`src/rtl/rf_sequencer_if.sv`:
```
// rf_sequencer_if: instruction handshake plus register-file / ALU control bundle
// of the rf_sequencer. The slave modport is the sequencer's view; the master
// modport is the instruction-source / datapath view.
`timescale 1ns/1ps

interface rf_sequencer_if;
  logic       IValid;
  logic [9:0] Instr;
  logic       IReady;
  logic       ENW;
  logic [1:0] WRA;
  logic       ENR0;
  logic [1:0] RDA0;
  logic       ENR1;
  logic [1:0] RDA1;
  logic       Extrn;
  logic       Ain;
  logic       Gin;
  logic       Gout;
  logic [2:0] FN;
  logic       Done;
  logic       Err;

  modport slave (
    input  IValid, Instr,
    output IReady, ENW, WRA, ENR0, RDA0, ENR1, RDA1,
    output Extrn, Ain, Gin, Gout, FN, Done, Err
  );

  modport master (
    output IValid, Instr,
    input  IReady, ENW, WRA, ENR0, RDA0, ENR1, RDA1,
    input  Extrn, Ain, Gin, Gout, FN, Done, Err
  );
endinterface

```
`src/rtl/rf_sequencer.sv`:
```
// rf_sequencer: multi-cycle control unit for the 10-bit processor's four-entry
// register file. Accepts one instruction per IValid/IReady handshake and steps
// IDLE -> T1 [-> T2 -> T3] emitting register-file enables/addresses and ALU
// strobes. All outputs are registered and Moore-decoded from (state, IR).
//
// Optional feature: define RFSEQ_BYPASS_EN to also raise IReady in every
// cycle that carries Done, so a new instruction can enter T1 directly.
`timescale 1ns/1ps

module rf_sequencer (
  input  logic           CLKb,
  input  logic           Rstb,
  rf_sequencer_if.slave  rf
);

  typedef enum logic [1:0] {IDLE, T1, T2, T3} state_e;

  // Registered control outputs, decoded one cycle ahead from next state/IR.
  typedef struct packed {
    logic       ready;
    logic       enw;
    logic [1:0] wra;
    logic       enr0;
    logic [1:0] rda0;
    logic       enr1;
    logic [1:0] rda1;
    logic       extrn;
    logic       ain;
    logic       gin;
    logic       gout;
    logic [2:0] fn;
    logic       done;
    logic       err;
  } ctl_t;

  localparam logic [3:0] OP_LOAD = 4'b0000;
  localparam logic [3:0] OP_MOV  = 4'b0001;
  localparam logic [3:0] OP_NOT  = 4'b0111;

  // Idle outputs: only IReady high, every address zero.
  localparam ctl_t CTL_RESET = '{ready: 1'b1, default: '0};

  // IR holds {opcode[3:0], Rx[1:0], Ry[1:0]}; Instr[1:0] is never used.
  state_e     state_q, state_d;
  logic [7:0] ir_q, ir_d;
  ctl_t       ctl_q, ctl_d;
  logic       xfer;
  logic       unused_instr_lsb;

  assign unused_instr_lsb = ^rf.Instr[1:0];

  // Handshake uses the registered IReady, so it is a pure function of state.
  assign xfer = rf.IValid & ctl_q.ready;

  function automatic logic is_alu(input logic [3:0] op);
    return !op[3] && (op[2:0] >= 3'd2);
  endfunction

  // Next-state and IR capture. Without bypass, IReady is low outside IDLE,
  // so the xfer terms in T1/T3 can only fire when bypass raises IReady.
  always_comb begin
    // NOTE: every always_comb output gets a default first so no path leaves
    // it unassigned, which would otherwise infer a latch.
    state_d = state_q;
    ir_d    = ir_q;
    unique case (state_q)
      IDLE: begin
        if (xfer) begin
          state_d = T1;
          ir_d    = rf.Instr[9:2];
        end
      end
      T1: begin
        if (is_alu(ir_q[7:4])) begin
          state_d = T2;
        end else if (xfer) begin
          state_d = T1;
          ir_d    = rf.Instr[9:2];
        end else begin
          state_d = IDLE;
        end
      end
      T2: state_d = T3;
      T3: begin
        if (xfer) begin
          state_d = T1;
          ir_d    = rf.Instr[9:2];
        end else begin
          state_d = IDLE;
        end
      end
      default: state_d = IDLE;
    endcase
  end

  // Moore output decode for the state/IR that become current at the next edge.
  always_comb begin
    logic [3:0] op;
    logic [1:0] rx;
    logic [1:0] ry;
    op    = ir_d[7:4];
    rx    = ir_d[3:2];
    ry    = ir_d[1:0];
    ctl_d = '0;
    unique case (state_d)
      IDLE: ;
      T1: begin
        if (op == OP_LOAD) begin
          ctl_d.extrn = 1'b1;
          ctl_d.enw   = 1'b1;
          ctl_d.wra   = rx;
          ctl_d.done  = 1'b1;
        end else if (op == OP_MOV) begin
          ctl_d.enr0  = 1'b1;
          ctl_d.rda0  = ry;
          ctl_d.enw   = 1'b1;
          ctl_d.wra   = rx;
          ctl_d.done  = 1'b1;
        end else if (is_alu(op)) begin
          ctl_d.enr0  = 1'b1;
          ctl_d.rda0  = rx;
          ctl_d.ain   = 1'b1;
        end else begin
          ctl_d.err   = 1'b1;
          ctl_d.done  = 1'b1;
        end
      end
      T2: begin
        ctl_d.gin = 1'b1;
        ctl_d.fn  = op[2:0];
        // NOT is unary: the second read port stays idle.
        if (op != OP_NOT) begin
          ctl_d.enr1 = 1'b1;
          ctl_d.rda1 = ry;
        end
      end
      T3: begin
        ctl_d.gout = 1'b1;
        ctl_d.enw  = 1'b1;
        ctl_d.wra  = rx;
        ctl_d.done = 1'b1;
      end
      default: ;
    endcase
`ifdef RFSEQ_BYPASS_EN
    ctl_d.ready = (state_d == IDLE) | ctl_d.done;
`else
    ctl_d.ready = (state_d == IDLE);
`endif
  end

  // State, IR and output registers with synchronous active-low reset.
  always_ff @(posedge CLKb) begin
    // NOTE: sequential state uses non-blocking assignments so every flop
    // samples pre-edge values regardless of statement order.
    if (!Rstb) begin
      state_q <= IDLE;
      ir_q    <= '0;
      ctl_q   <= CTL_RESET;
    end else begin
      state_q <= state_d;
      ir_q    <= ir_d;
      ctl_q   <= ctl_d;
    end
  end

  assign rf.IReady = ctl_q.ready;
  assign rf.ENW    = ctl_q.enw;
  assign rf.WRA    = ctl_q.wra;
  assign rf.ENR0   = ctl_q.enr0;
  assign rf.RDA0   = ctl_q.rda0;
  assign rf.ENR1   = ctl_q.enr1;
  assign rf.RDA1   = ctl_q.rda1;
  assign rf.Extrn  = ctl_q.extrn;
  assign rf.Ain    = ctl_q.ain;
  assign rf.Gin    = ctl_q.gin;
  assign rf.Gout   = ctl_q.gout;
  assign rf.FN     = ctl_q.fn;
  assign rf.Done   = ctl_q.done;
  assign rf.Err    = ctl_q.err;

endmodule

```
`src/flat_wrapper.sv`:
```
// flat-port wrapper written by rule: the top's interface ports become plain ports
module rf_sequencer_flat 
  (CLKb, Rstb, rf_IValid, rf_Instr, rf_IReady, rf_ENW, rf_WRA, rf_ENR0, rf_RDA0, rf_ENR1, rf_RDA1, rf_Extrn, rf_Ain, rf_Gin, rf_Gout, rf_FN, rf_Done, rf_Err);
  rf_sequencer_if rf_i ();
  input  logic CLKb;
  input  logic Rstb;
  input wire logic [$bits(rf_i.IValid)-1:0] rf_IValid;
  input wire logic [$bits(rf_i.Instr)-1:0] rf_Instr;
  output wire logic [$bits(rf_i.IReady)-1:0] rf_IReady;
  output wire logic [$bits(rf_i.ENW)-1:0] rf_ENW;
  output wire logic [$bits(rf_i.WRA)-1:0] rf_WRA;
  output wire logic [$bits(rf_i.ENR0)-1:0] rf_ENR0;
  output wire logic [$bits(rf_i.RDA0)-1:0] rf_RDA0;
  output wire logic [$bits(rf_i.ENR1)-1:0] rf_ENR1;
  output wire logic [$bits(rf_i.RDA1)-1:0] rf_RDA1;
  output wire logic [$bits(rf_i.Extrn)-1:0] rf_Extrn;
  output wire logic [$bits(rf_i.Ain)-1:0] rf_Ain;
  output wire logic [$bits(rf_i.Gin)-1:0] rf_Gin;
  output wire logic [$bits(rf_i.Gout)-1:0] rf_Gout;
  output wire logic [$bits(rf_i.FN)-1:0] rf_FN;
  output wire logic [$bits(rf_i.Done)-1:0] rf_Done;
  output wire logic [$bits(rf_i.Err)-1:0] rf_Err;
  assign rf_i.IValid = rf_IValid;
  assign rf_i.Instr = rf_Instr;
  assign rf_IReady = rf_i.IReady;
  assign rf_ENW = rf_i.ENW;
  assign rf_WRA = rf_i.WRA;
  assign rf_ENR0 = rf_i.ENR0;
  assign rf_RDA0 = rf_i.RDA0;
  assign rf_ENR1 = rf_i.ENR1;
  assign rf_RDA1 = rf_i.RDA1;
  assign rf_Extrn = rf_i.Extrn;
  assign rf_Ain = rf_i.Ain;
  assign rf_Gin = rf_i.Gin;
  assign rf_Gout = rf_i.Gout;
  assign rf_FN = rf_i.FN;
  assign rf_Done = rf_i.Done;
  assign rf_Err = rf_i.Err;
  rf_sequencer u_core (.CLKb(CLKb), .Rstb(Rstb), .rf(rf_i));
endmodule
```
`config.mk`:
```
export PLATFORM = asap7
export DESIGN_NAME = rf_sequencer_flat
export DESIGN_NICKNAME = d
export VERILOG_FILES = /design/src/rtl/rf_sequencer_if.sv /design/src/rtl/rf_sequencer.sv /design/src/flat_wrapper.sv
export SDC_FILE = /design/constraint.sdc
export NUM_CORES = 1
export LEC_CHECK = 0
export BUFFER_PORTS_ARGS = -buffer_cell BUFx2_ASAP7_75t_R
export CAP_MARGIN = 20
export CORE_ASPECT_RATIO = 0.9
export CORE_MARGIN = 1
export CORE_UTILIZATION = 26
export CORNER = TC
export DETAILED_ROUTE_END_ITERATION = 10
export PLACE_DENSITY = 0.52
export SLEW_MARGIN = 10
export SYNTH_ARGS = -nofsm -noshare
export SYNTH_HDL_FRONTEND = slang
export SYNTH_SLANG_ARGS = --single-unit
```
`constraint.sdc`:
```
# times in ps, capacitances in fF
create_clock -name CLKb -period 298 [get_ports CLKb]
set_clock_uncertainty 20 [all_clocks]
set_input_delay 29.8 -clock CLKb [delete_from_list [all_inputs] [get_ports CLKb]]
set_output_delay 29.8 -clock CLKb [all_outputs]
set_load 2 [all_outputs]
```
Word-level counts from Yosys, hierarchy flattened
Cells that the tools add are included.

Flip-flop bits (word level): 29. Word-level logic and storage cells: 63. Output and inout bits: 19.

Bitwise operators: 3. Mux-type cells: 21. Reduce and logical (&&, ||, !) cells: 13. $lt $le $gt $ge: 2. Equal/unequal tests: 8.

Operators by type and width (count): 8-bit two-way mux (2); 8-bit one-hot mux with 2 select lines (1); 3-bit two-way mux (5); 2-bit equality test, second input constant (4); 2-bit one-hot mux with 4 select lines (1); 1-bit two-way mux (7); 3-bit by 2-bit greater-or-equal comparator with 1-bit output, second input constant (2); 2-bit two-way mux (3); 3-bit one-hot mux with 2 select lines (1); 2-bit by 1-bit equality test with 1-bit output, second input constant (2); 4-bit by 1-bit equality test with 1-bit output, second input constant (1); 2-bit zero test (2); 4-bit zero test (1); 4-bit by 3-bit != test with 1-bit output, second input constant (1); 2-bit AND reduction (2); 4-bit OR reduction (1); 3-bit AND reduction (1); 3-bit OR reduction (1); 1-bit logical AND (2); 1-bit zero test (2); 1-bit NOT (2); 1-bit one-hot mux with 2 select lines (1); 2-bit OR reduction (1); 1-bit AND (1).

Depth between registers and ports, before layout
Gate-level depths: netlist (run 1).

Word-level depth: 10. Gate-level depth with buffers: 6. Depth with buffers taken out: 5.

Worst setup path before layout (run 1)
OpenSTA, ideal clock, no wires.

Kind: reg-to-reg. Start point: register u_core.ir_q[5]. End point: register u_core.ctl_q, in the netlist u_core.rf.RDA1[0]. Cell stages (with the launch flop): 7. Arrival: 233.4 ps. Setup slack: 24.1 ps. Cells stage by stage: DFFHQNx1 AND2x4 OR4x1 BUFx6f NAND3x2 AO211x2 AND4x2.

Word-level cells in the longest chain between the ends: 6.

RTL lines: start: declaration (line rf_sequencer.sv:45) `logic [7:0] ir_q, ir_d;`; start signal: assignment (line rf_sequencer.sv:162) `ir_q <= ir_d;`; 3-bit by 2-bit greater-or-equal comparator with 1-bit output (line rf_sequencer.sv:56) `return !op[3] && (op[2:0] >= 3'd2);`; 1-bit logical AND (line rf_sequencer.sv:56); 8-bit two-way mux or 2-bit two-way mux (tied branches) (line rf_sequencer.sv:74) `if (is_alu(ir_q[7:4])) begin`; 8-bit one-hot mux with 2 select lines or 2-bit one-hot mux with 4 select lines (tied branches) (line rf_sequencer.sv:66) `unique case (state_q)`; 4-bit by 3-bit != test with 1-bit output or 2-bit equality test (tied branches) (line rf_sequencer.sv:132, rf_sequencer.sv:105); 3-bit AND reduction (no source line); end signal: assignment (line rf_sequencer.sv:163) `ctl_q <= ctl_d;`; end: declaration (line rf_sequencer.sv:46) `ctl_t ctl_q, ctl_d;`.

Several ways; a longest one is shown, not always the timed one. A chain may end at the register's enable or synchronous reset.

Final worst setup path (run 1)
Start point: register u_core.ir_q[6]. End point: register u_core.ir_q[1].

Word-level cells in the longest chain between the ends: 4.

RTL lines (line): 3-bit by 2-bit greater-or-equal comparator with 1-bit output (rf_sequencer.sv:56); 1-bit logical AND (rf_sequencer.sv:56); 8-bit two-way mux (rf_sequencer.sv:74); 8-bit one-hot mux with 2 select lines (rf_sequencer.sv:66).

Every way passes these cells.

==> flow_metrics.py, run 1 <==
metrics = {
    "outcome": {
        "status": "completed",
    },
    "layout": {
        "drive_gt1_share_pct": 46.7,
        "postLayoutCellArea_um2": 21.6,
        "final_common_cell": "BUFx2",
        "area_growth_pct": 28.8,
        "nNetsFinal": 181,
        "mostFrequentLayoutCells": "BUFx2, DFFHQNx1, INVx1, AND2x2, AO21x1",
        "seq_area_um2": 8.46,
        "n_antenna_cell": 0,
        "multi_input_comb_area_um2": 6.59,
        "nFillCells": 312,
    },
    "routing": {
        "drc_errors": 0,
        "dr.pass1.iters": 2,
        "ant_nets": 0,
        "vias": 1131,
        "routed_wl_um": 301,
        "via_per_inst": 5.07,
        "wl_m2_um": 127,
        "wl_m3_um": 127,
        "drtIter0Drc": 20,
        "wl_m4_um": 22,
        "wire_per_inst_um": 1.35,
    },
    "timing": {
        "finalHoldViolCount": 0,
        "tightestPinTransition_ps": 69.7,
        "fin_hold_ws_ps": 6.52,
        "fin_crit_sh_pct": 96.6,
        "fin_crit_ps": 288,
        "slew_headroom_pct": 78.2,
        "fmax_mhz": 3470,
        "fin_setup_tns_ps": 0,
        "slew_viol_final": 0,
        "setup_slack_ps": 10.0,
        "rsz0062_at_grt": "no",
        "setup_violations": 0,
    },
    "synth": {
        "avgSynthCellArea_um2": 0.136,
        "yosys.area_share.xor_xnor_pct": 0,
        "synth-async-reset-ratio_pct": 0,
        "netlist_area_um2": 16.8,
        "synth-simple-area-share_pct": 26.1,
        "ys_ff_latch": 29,
        "synth_comb_area_leader": "simple AND/OR/NAND/NOR gates",
        "seq_area_frac_synth_pct": 50.4,
        "yosys.cell_types.count": 26,
        "synthAdderAreaFrac_pct": 0,
        "syn_inst": 123,
        "synth_nets": 136,
        "synth_compound_area_share_pct": 13.1,
        "yosys_most_used_dff": "DFFHQNx1",
        "yosys_warnings": 1,
    },
    "placement": {
        "placed_area_um2": 20.1,
        "gp_congestion": 0.515,
        "dp_hpwl_um": 231,
        "pre_cts_ws_ps": 10.9,
        "port_buffers": 29,
    },
    "clock_tree": {
        "cts_setup_buffers": 0,
        "root_buffer": "BUFx2",
        "cts_sinks": 29,
        "cts_tree": "built",
        "cts-buffers-inserted": 5,
        "clk_latency_ps": 50,
        "max-clock-path-buffers": 2,
        "h-tree-depth": 2,
        "clk_pin_slew_ps": 29,
    },
    "floorplanning": {
        "die_x_um": 10.5,
        "coreArea_um2": 61.4,
        "num_rows": 27,
        "fp.dieH_um": 9.62,
        "io_pins": 32,
        "start_util_pct": 27.3,
        "dieArea_um2": 101,
    },
    "global_route": {
        "first_global_vias": 1155,
        "grt_pass1_wl_um": 494,
        "gr-usage-all-layers_pct": 4.04,
        "grt_max_degree": 20,
        "grt_overflow_total": 0,
    },
    "critical_path": {
        "r2r_slack_ps": 10,
        "crit_arrival_ps": 315,
        "cp.required_ps": 325,
        "startpoint_type": "register",
        "crit_path_max_fanout": 8,
        "cp-end-kind": "register",
        "path_class": "reg -> reg",
    },
    "hold_path": {
        "min_path_type": "in -> reg",
    },
    "pwr": {
        "peakVddDrop_v": 0.00176,
        "powerDensity_nw_per_um2": 10700,
        "leakage_nw": 18.8,
    },
    "run": {
        "cap_violations": 0,
    },
}
-- Yosys cell counts, types with 2 or more instances --
cell type	number	area share, %
DFFHQNx1	29	50
NOR2x1	5	2.6
OR3x1	2	1.0
AND3x1	5	2.6
INVx1	25	6.5
NAND2x1	5	2.6
OA211x2	6	4.2
AND3x2	2	1.2
AOI21x1	3	2.1
BUFx2	2	0.87
AND4x1	3	1.8
AND2x4	2	1.7
AND4x2	2	1.4
BUFx6f	2	1.7
AND2x2	9	4.7
AND5x1	2	1.4
OR4x1	3	1.8
AO21x1	8	4.2
-- per-layer routing --
| layer | part of all wire, % | GRT usage [%] |
|---|---|---|
| M3 | 42 | 7.21 |
| M5 | 7.6 | 3.07 |
| M2 | 42 | 7.81 |
| M4 | 7.3 | 1.97 |
| M7 | 0 | 0 |
| M6 | 0 | 0 |
-- registers in the layout (all words and copies together), names as in the netlist, 2 cells and up --
signal	count
u_core.rf.RDA1	2
u_core.rf.RDA0	2
u_core.ir_q	8
u_core.rf.WRA	2
u_core.state_q	2
u_core.rf.FN	3
-- area by class of cell --
cell class	instances	share of cell area, %
flip-flops and latches	29	39.2
multi-input cells	63	30.5
repair buffers	43	14.7
well taps	54	7.29
inverters	26	5.47
clock buffers	7	2.57
clock inverters	1	0.338
-- through the flow --
step                      utilization, %  total power [mW]  cells
final                               35.2             0.232    223
after CTS                           34.9             0.232    221
after floorplan                        -             0.159    123
after global routing                35.2             0.239    223
after detailed placement            32.7             0.166    203
after global placement              32.7             0.166    203
-- worst max-delay path: stages, from the launching register on --
cell and delay (ps):
DFFHQNx1 66, AND2x4 27, OR4x2 56, BUFx3 33, NAND2x2 27, NAND2x1 16, OA211x2 38
-- report_power, final --
group / switching [mW] / total (mW) / internal, mW
clock: 0.0401 / 0.0678 / 0.0277
sequential: 0.00334 / 0.126 / 0.122
combinational: 0.0199 / 0.0381 / 0.0182
total: 0.0633 / 0.232 / 0.168
-- path summary, 6_finish.rpt --
path | startpoint | to | depth (start not counted)
setup / recovery | u_core.ir_q[6] | u_core.ir_q[1] | 6
hold / removal | rf_Instr[2] | u_core.ir_q[0] | 3
setup reg to reg | u_core.ir_q[6] | u_core.ir_q[1] | 6
hold reg to reg | u_core.ir_q[4] | u_core.rf.FN[0] | 1
-- kinds of logic after synthesis --
logic type / after synthesis
AO/OA/AOI/OAI: 20
flip-flops: 29
AND/OR/NAND/NOR: 43
buffers and inverters: 31
-- repair_timing --
item | 4_1_cts | 5_1_grt
hold endpoints to repair | 12 | 4
resized for setup | 0 | 1
hold buffers | 10 | 2
endpoints found under the setup margin | 0 | 2
Note: power is estimated with default switching activity, not from simulation.
==> run 2: changes to the inputs <==
- CORE_UTILIZATION: 26 -> 45
- PLACE_DENSITY: 0.52 -> 0.76
- clock period: 298 -> 330 ps (I/O delays scaled with it)
==> flow_metrics.py, run 2 (synthesized netlist as in run 1, its figures left out) <==
metrics = {
    "clock_tree": {
        "clk_pin_slew_ps": 26,
        "max-clock-path-buffers": 2,
        "cts_setup_buffers": 0,
        "cts-buffers-inserted": 5,
        "ctsResizeCount": 0,
        "h-tree-depth": 2,
        "holdBufCountCts": 6,
        "cts_sinks": 29,
        "clk_latency_ps": 49,
        "root_buffer": "BUFx2",
        "cts_tree": "built",
    },
    "floorplanning": {
        "dieArea_um2": 65.7,
        "fp.dieH_um": 7.79,
        "coreArea_um2": 36.1,
        "die_x_um": 8.43,
        "num_rows": 21,
        "start_util_pct": 46.4,
        "io_pins": 32,
    },
    "critical_path": {
        "cp.required_ps": 355,
        "crit_path_max_fanout": 9,
        "cp_slowest_cell": "OR4x1",
        "cp_cell_sequence": "AND2x4, OR4x1, NAND2x2, NAND2x1, OA211x2",
        "startpoint_type": "register",
        "cp_slowest_stage_delay_ps": 76,
        "cp-end-kind": "register",
        "path_class": "reg -> reg",
        "cpLargestDelayFamily": "simple AND/OR/NAND/NOR gates",
        "worst-path-buf-inv": 0,
        "crit_arrival_ps": 335,
    },
    "layout": {
        "stdcell_count": 203,
        "final_common_cell": "BUFx2",
        "top_register": "u_core.ir_q",
        "drive_gt1_share_pct": 43.5,
        "nFillCells": 183,
        "mostFrequentLayoutCells": "BUFx2, DFFHQNx1, INVx1, AND2x2, AO21x1",
        "area_growth_pct": 22.7,
        "largest_register_ffs": 8,
        "postLayoutCellArea_um2": 20.6,
        "n_antenna_cell": 0,
        "nNetsFinal": 173,
    },
    "pwr": {
        "p_int_uw": 150,
        "peakVddDrop_v": 0.00246,
        "switching_share_pct": 26.1,
        "p_clk_share_pct": 27.9,
        "powerDensity_nw_per_um2": 9850,
        "leakage_nw": 17.8,
        "power_frac_comb_pct": 15.9,
        "p_seq_share_pct": 56.3,
        "p_sw_uw": 52.9,
    },
    "placement": {
        "placed_area_um2": 19.6,
        "port_buffers": 29,
        "pre_cts_ws_ps": 22.4,
        "dp_hpwl_um": 207,
        "gp_congestion": 0.482,
        "placed_cells": 189,
    },
    "routing": {
        "wire_per_inst_um": 1.34,
        "drc_errors": 0,
        "drtIter0Drc": 30,
        "wl_m3_um": 123,
        "via_per_inst": 5.50,
        "wl_m2_um": 103,
        "ant_nets": 0,
        "dr.pass1.iters": 2,
        "wl_m4_um": 30,
        "routed_wl_um": 272,
        "vias": 1117,
    },
    "global_route": {
        "grt_pass1_wl_um": 471,
        "grt_overflow_total": 0,
        "grt_max_degree": 20,
        "gr-usage-all-layers_pct": 5.92,
        "first_global_vias": 1150,
    },
    "timing": {
        "rsz0062_at_grt": "no",
        "slew_viol_final": 0,
        "setup_violations": 0,
        "fin_hold_ws_ps": 2.40,
        "fmax_mhz": 3220,
        "fin_crit_ps": 311,
        "tightestPinTransition_ps": 107,
        "setup_slack_ps": 19.4,
        "finalHoldViolCount": 0,
        "fin_setup_tns_ps": 0,
        "fin_crit_sh_pct": 94.1,
        "slew_headroom_pct": 66.6,
    },
    "outcome": {
        "status": "completed",
    },
    "run": {
        "cap_violations": 0,
    },
    "hold_path": {
        "min_path_type": "in -> reg",
    },
}
==> run 2: worst register-to-register path, delay by kind of cell (launching register included) <==
| kind | cells | stage delay [ps] |
|---|---|---|
| AOI/OAI and AO/OA | 1 | 39 |
| DFF | 1 | 70 |
| and+or+nand+nor | 4 | 178 |
==> run 2: worst paths after layout <==
| path | start | endpoint | slack [ps] | cells after the start |
|---|---|---|---|---|
| max | u_core.ir_q[5] | u_core.ir_q[1] | 19 | 5 |
| min | Rstb | u_core.rf.FN[2] | 2 | 2 |
| max reg2reg | u_core.ir_q[5] | u_core.ir_q[1] | 19 | 5 |
| min reg2reg | u_core.ir_q[4] | u_core.rf.FN[0] | 42 | 1 |
==> run 2: routing by layer <==
metal  share of wire [%]  global-route usage, %  up-vias
M1                     -                      -      469
M2                    38                   11.2      574
M3                    45                   11.3       54
M4                    11                   3.44       20
M5                   5.5                   3.48        0
M6                     0                      0        0
M7                     0                      0        -
==> run 2: layout make-up <==
type                       count  area [um2]  share of cell area [%]
inverter                      26        1.18                    5.74
timing repair buffer          35        2.55                    12.4
clock buffer                   8       0.583                    2.83
tap                           42        1.22                    5.95
sequential                    29        8.46                    41.1
multi-input combinational     63        6.58                    32.0
==> run 2: power groups by stage <==
stage	sequential, mW	clock [mW]	combinational, mW
2_1_floorplan	0.118	0	0.0255
3_3_place_gp	0.118	0	0.0303
3_5_place_dp	0.119	0	0.0309
4_1_cts	0.114	0.0572	0.0323
5_1_grt	0.114	0.0613	0.0339
6_report	0.114	0.0565	0.0322
==> run 2: through the flow <==
stage / util (%) / power [mW]
finish: 56.9 / 0.203
global route: 56.9 / 0.210
CTS: 56.9 / 0.204
detailed placement: 54.1 / 0.149
global placement: 54.1 / 0.149
floorplan: - / 0.144
==> run 3: changes to the inputs <==
- CAP_MARGIN: 20 -> unset
- CORE_MARGIN: 1 -> unset
- PLACE_DENSITY: 0.76 -> 0.74
==> flow_metrics.py, run 3 (synthesized netlist as in run 1, its figures left out) <==
metrics = {
    "outcome": {
        "status": "completed",
    },
    "routing": {
        "drc_errors": 0,
        "wire_per_inst_um": 1.32,
        "routed_wl_um": 270,
        "wl_m4_um": 32,
        "ant_nets": 0,
        "vias": 1109,
        "via_per_inst": 5.44,
        "wl_m2_um": 101,
        "drtIter0Drc": 16,
        "dr.pass1.iters": 2,
        "wl_m3_um": 121,
    },
    "layout": {
        "final_common_cell": "BUFx2",
        "top_register": "u_core.ir_q",
        "drive_gt1_share_pct": 43.8,
        "largest_register_ffs": 8,
        "postLayoutCellArea_um2": 20.7,
        "nNetsFinal": 174,
        "n_antenna_cell": 0,
        "mostFrequentLayoutCells": "BUFx2, DFFHQNx1, INVx1, AND2x2, AO21x1",
        "area_growth_pct": 23.2,
    },
    "critical_path": {
        "cp.required_ps": 354,
        "startpoint_type": "register",
        "path_class": "reg -> reg",
        "crit_path_max_fanout": 9,
        "worst-path-buf-inv": 0,
        "cpLargestDelayFamily": "simple AND/OR/NAND/NOR gates",
        "crit_arrival_ps": 326,
        "cp-end-kind": "register",
        "cp_slowest_cell": "OR4x1",
        "cp_slowest_stage_delay_ps": 77,
        "cp_cell_sequence": "AND2x4, OR4x1, NAND2x2, NAND2x1, OA211x2",
    },
    "placement": {
        "port_buffers": 29,
        "pre_cts_ws_ps": 30.6,
        "gp_congestion": 0.481,
        "dp_hpwl_um": 208,
        "placed_area_um2": 19.6,
    },
    "floorplanning": {
        "io_pins": 32,
        "die_x_um": 8.43,
        "fp.dieH_um": 7.79,
        "dieArea_um2": 65.7,
        "coreArea_um2": 36.1,
        "num_rows": 21,
        "start_util_pct": 46.4,
    },
    "timing": {
        "setup_slack_ps": 28.1,
        "slew_headroom_pct": 66.1,
        "fin_setup_tns_ps": 0,
        "fin_hold_ws_ps": 5.75,
        "setup_violations": 0,
        "slew_viol_final": 0,
        "fin_crit_sh_pct": 91.5,
        "finalHoldViolCount": 0,
        "tightestPinTransition_ps": 109,
        "rsz0062_at_grt": "no",
        "fin_crit_ps": 302,
        "fmax_mhz": 3310,
    },
    "clock_tree": {
        "cts_sinks": 29,
        "clk_latency_ps": 48,
        "root_buffer": "BUFx2",
        "h-tree-depth": 2,
        "clk_pin_slew_ps": 26,
        "cts-buffers-inserted": 5,
        "cts_setup_buffers": 0,
        "cts_tree": "built",
        "max-clock-path-buffers": 2,
    },
    "global_route": {
        "grt_max_degree": 20,
        "grt_overflow_total": 0,
        "first_global_vias": 1111,
        "grt_pass1_wl_um": 467,
        "gr-usage-all-layers_pct": 5.76,
    },
    "pwr": {
        "leakage_nw": 18.0,
        "peakVddDrop_v": 0.00249,
        "power_uw": 203,
        "powerDensity_nw_per_um2": 9830,
    },
    "hold_path": {
        "min_path_type": "in -> reg",
    },
    "run": {
        "cap_violations": 0,
    },
}
[run 3: changes by cell type in the layout (fill, tap and decap cells not counted)]
cell	before	now
BUFx3	0	1
[run 3: metrics by stage]
stage | util, % | instances
6_report | 57.2 | 204
3_5_place_dp | 54.4 | 190
4_1_cts | 57.2 | 204
5_1_grt | 57.2 | 204
3_3_place_gp | 54.4 | 190
2_1_floorplan | - | 123
[run 3: worst reg2reg max path, delay by kind of cell (launching register included)]
kind	cells	stage delay [ps]
AOI/OAI and AO/OA	1	39
DFF	1	66
and+or+nand+nor	4	173
[run 3: layout make-up]
type | instances | area, um2
Clock buffer | 8 | 0.583
Fill cell | 197 | 15.5
Inverter | 26 | 1.18
Multi-Input combinational cell | 63 | 6.58
Sequential cell | 29 | 8.46
Tap cell | 42 | 1.22
Timing Repair Buffer | 36 | 2.64
[run 3: worst paths after layout]
kind | startpoint | to | slack, ps | cells after the start
setup / recovery | u_core.ir_q[6] | u_core.ir_q[0] | 28 | 5
hold / removal | rf_Instr[8] | u_core.ir_q[6] | 6 | 3
setup reg to reg | u_core.ir_q[6] | u_core.ir_q[0] | 28 | 5
hold reg to reg | u_core.ir_q[4] | u_core.rf.FN[0] | 41 | 1
[run 3: timing repair]
item                                    in CTS  in global routing
endpoints found under the setup margin       0                  0
hold endpoints to repair                     5                  0
hold buffers                                 6                  0
resized for setup                            0                  0
[run 3: power breakdown]
| group | switching (mW) | total (mW) | internal (mW) |
|---|---|---|---|
| Sequential | 0.00300 | 0.114 | 0.111 |
| Clock | 0.0322 | 0.0564 | 0.0242 |
| Combinational | 0.0176 | 0.0330 | 0.0154 |
| Total | 0.0528 | 0.203 | 0.150 |
[run 3: metal layers]
metal	part of all wire, %	global-route usage [%]
M7	0	0
M6	0	0
M5	5.6	2.39
M4	12	3.83
M3	45	11.0
M2	37	11.4
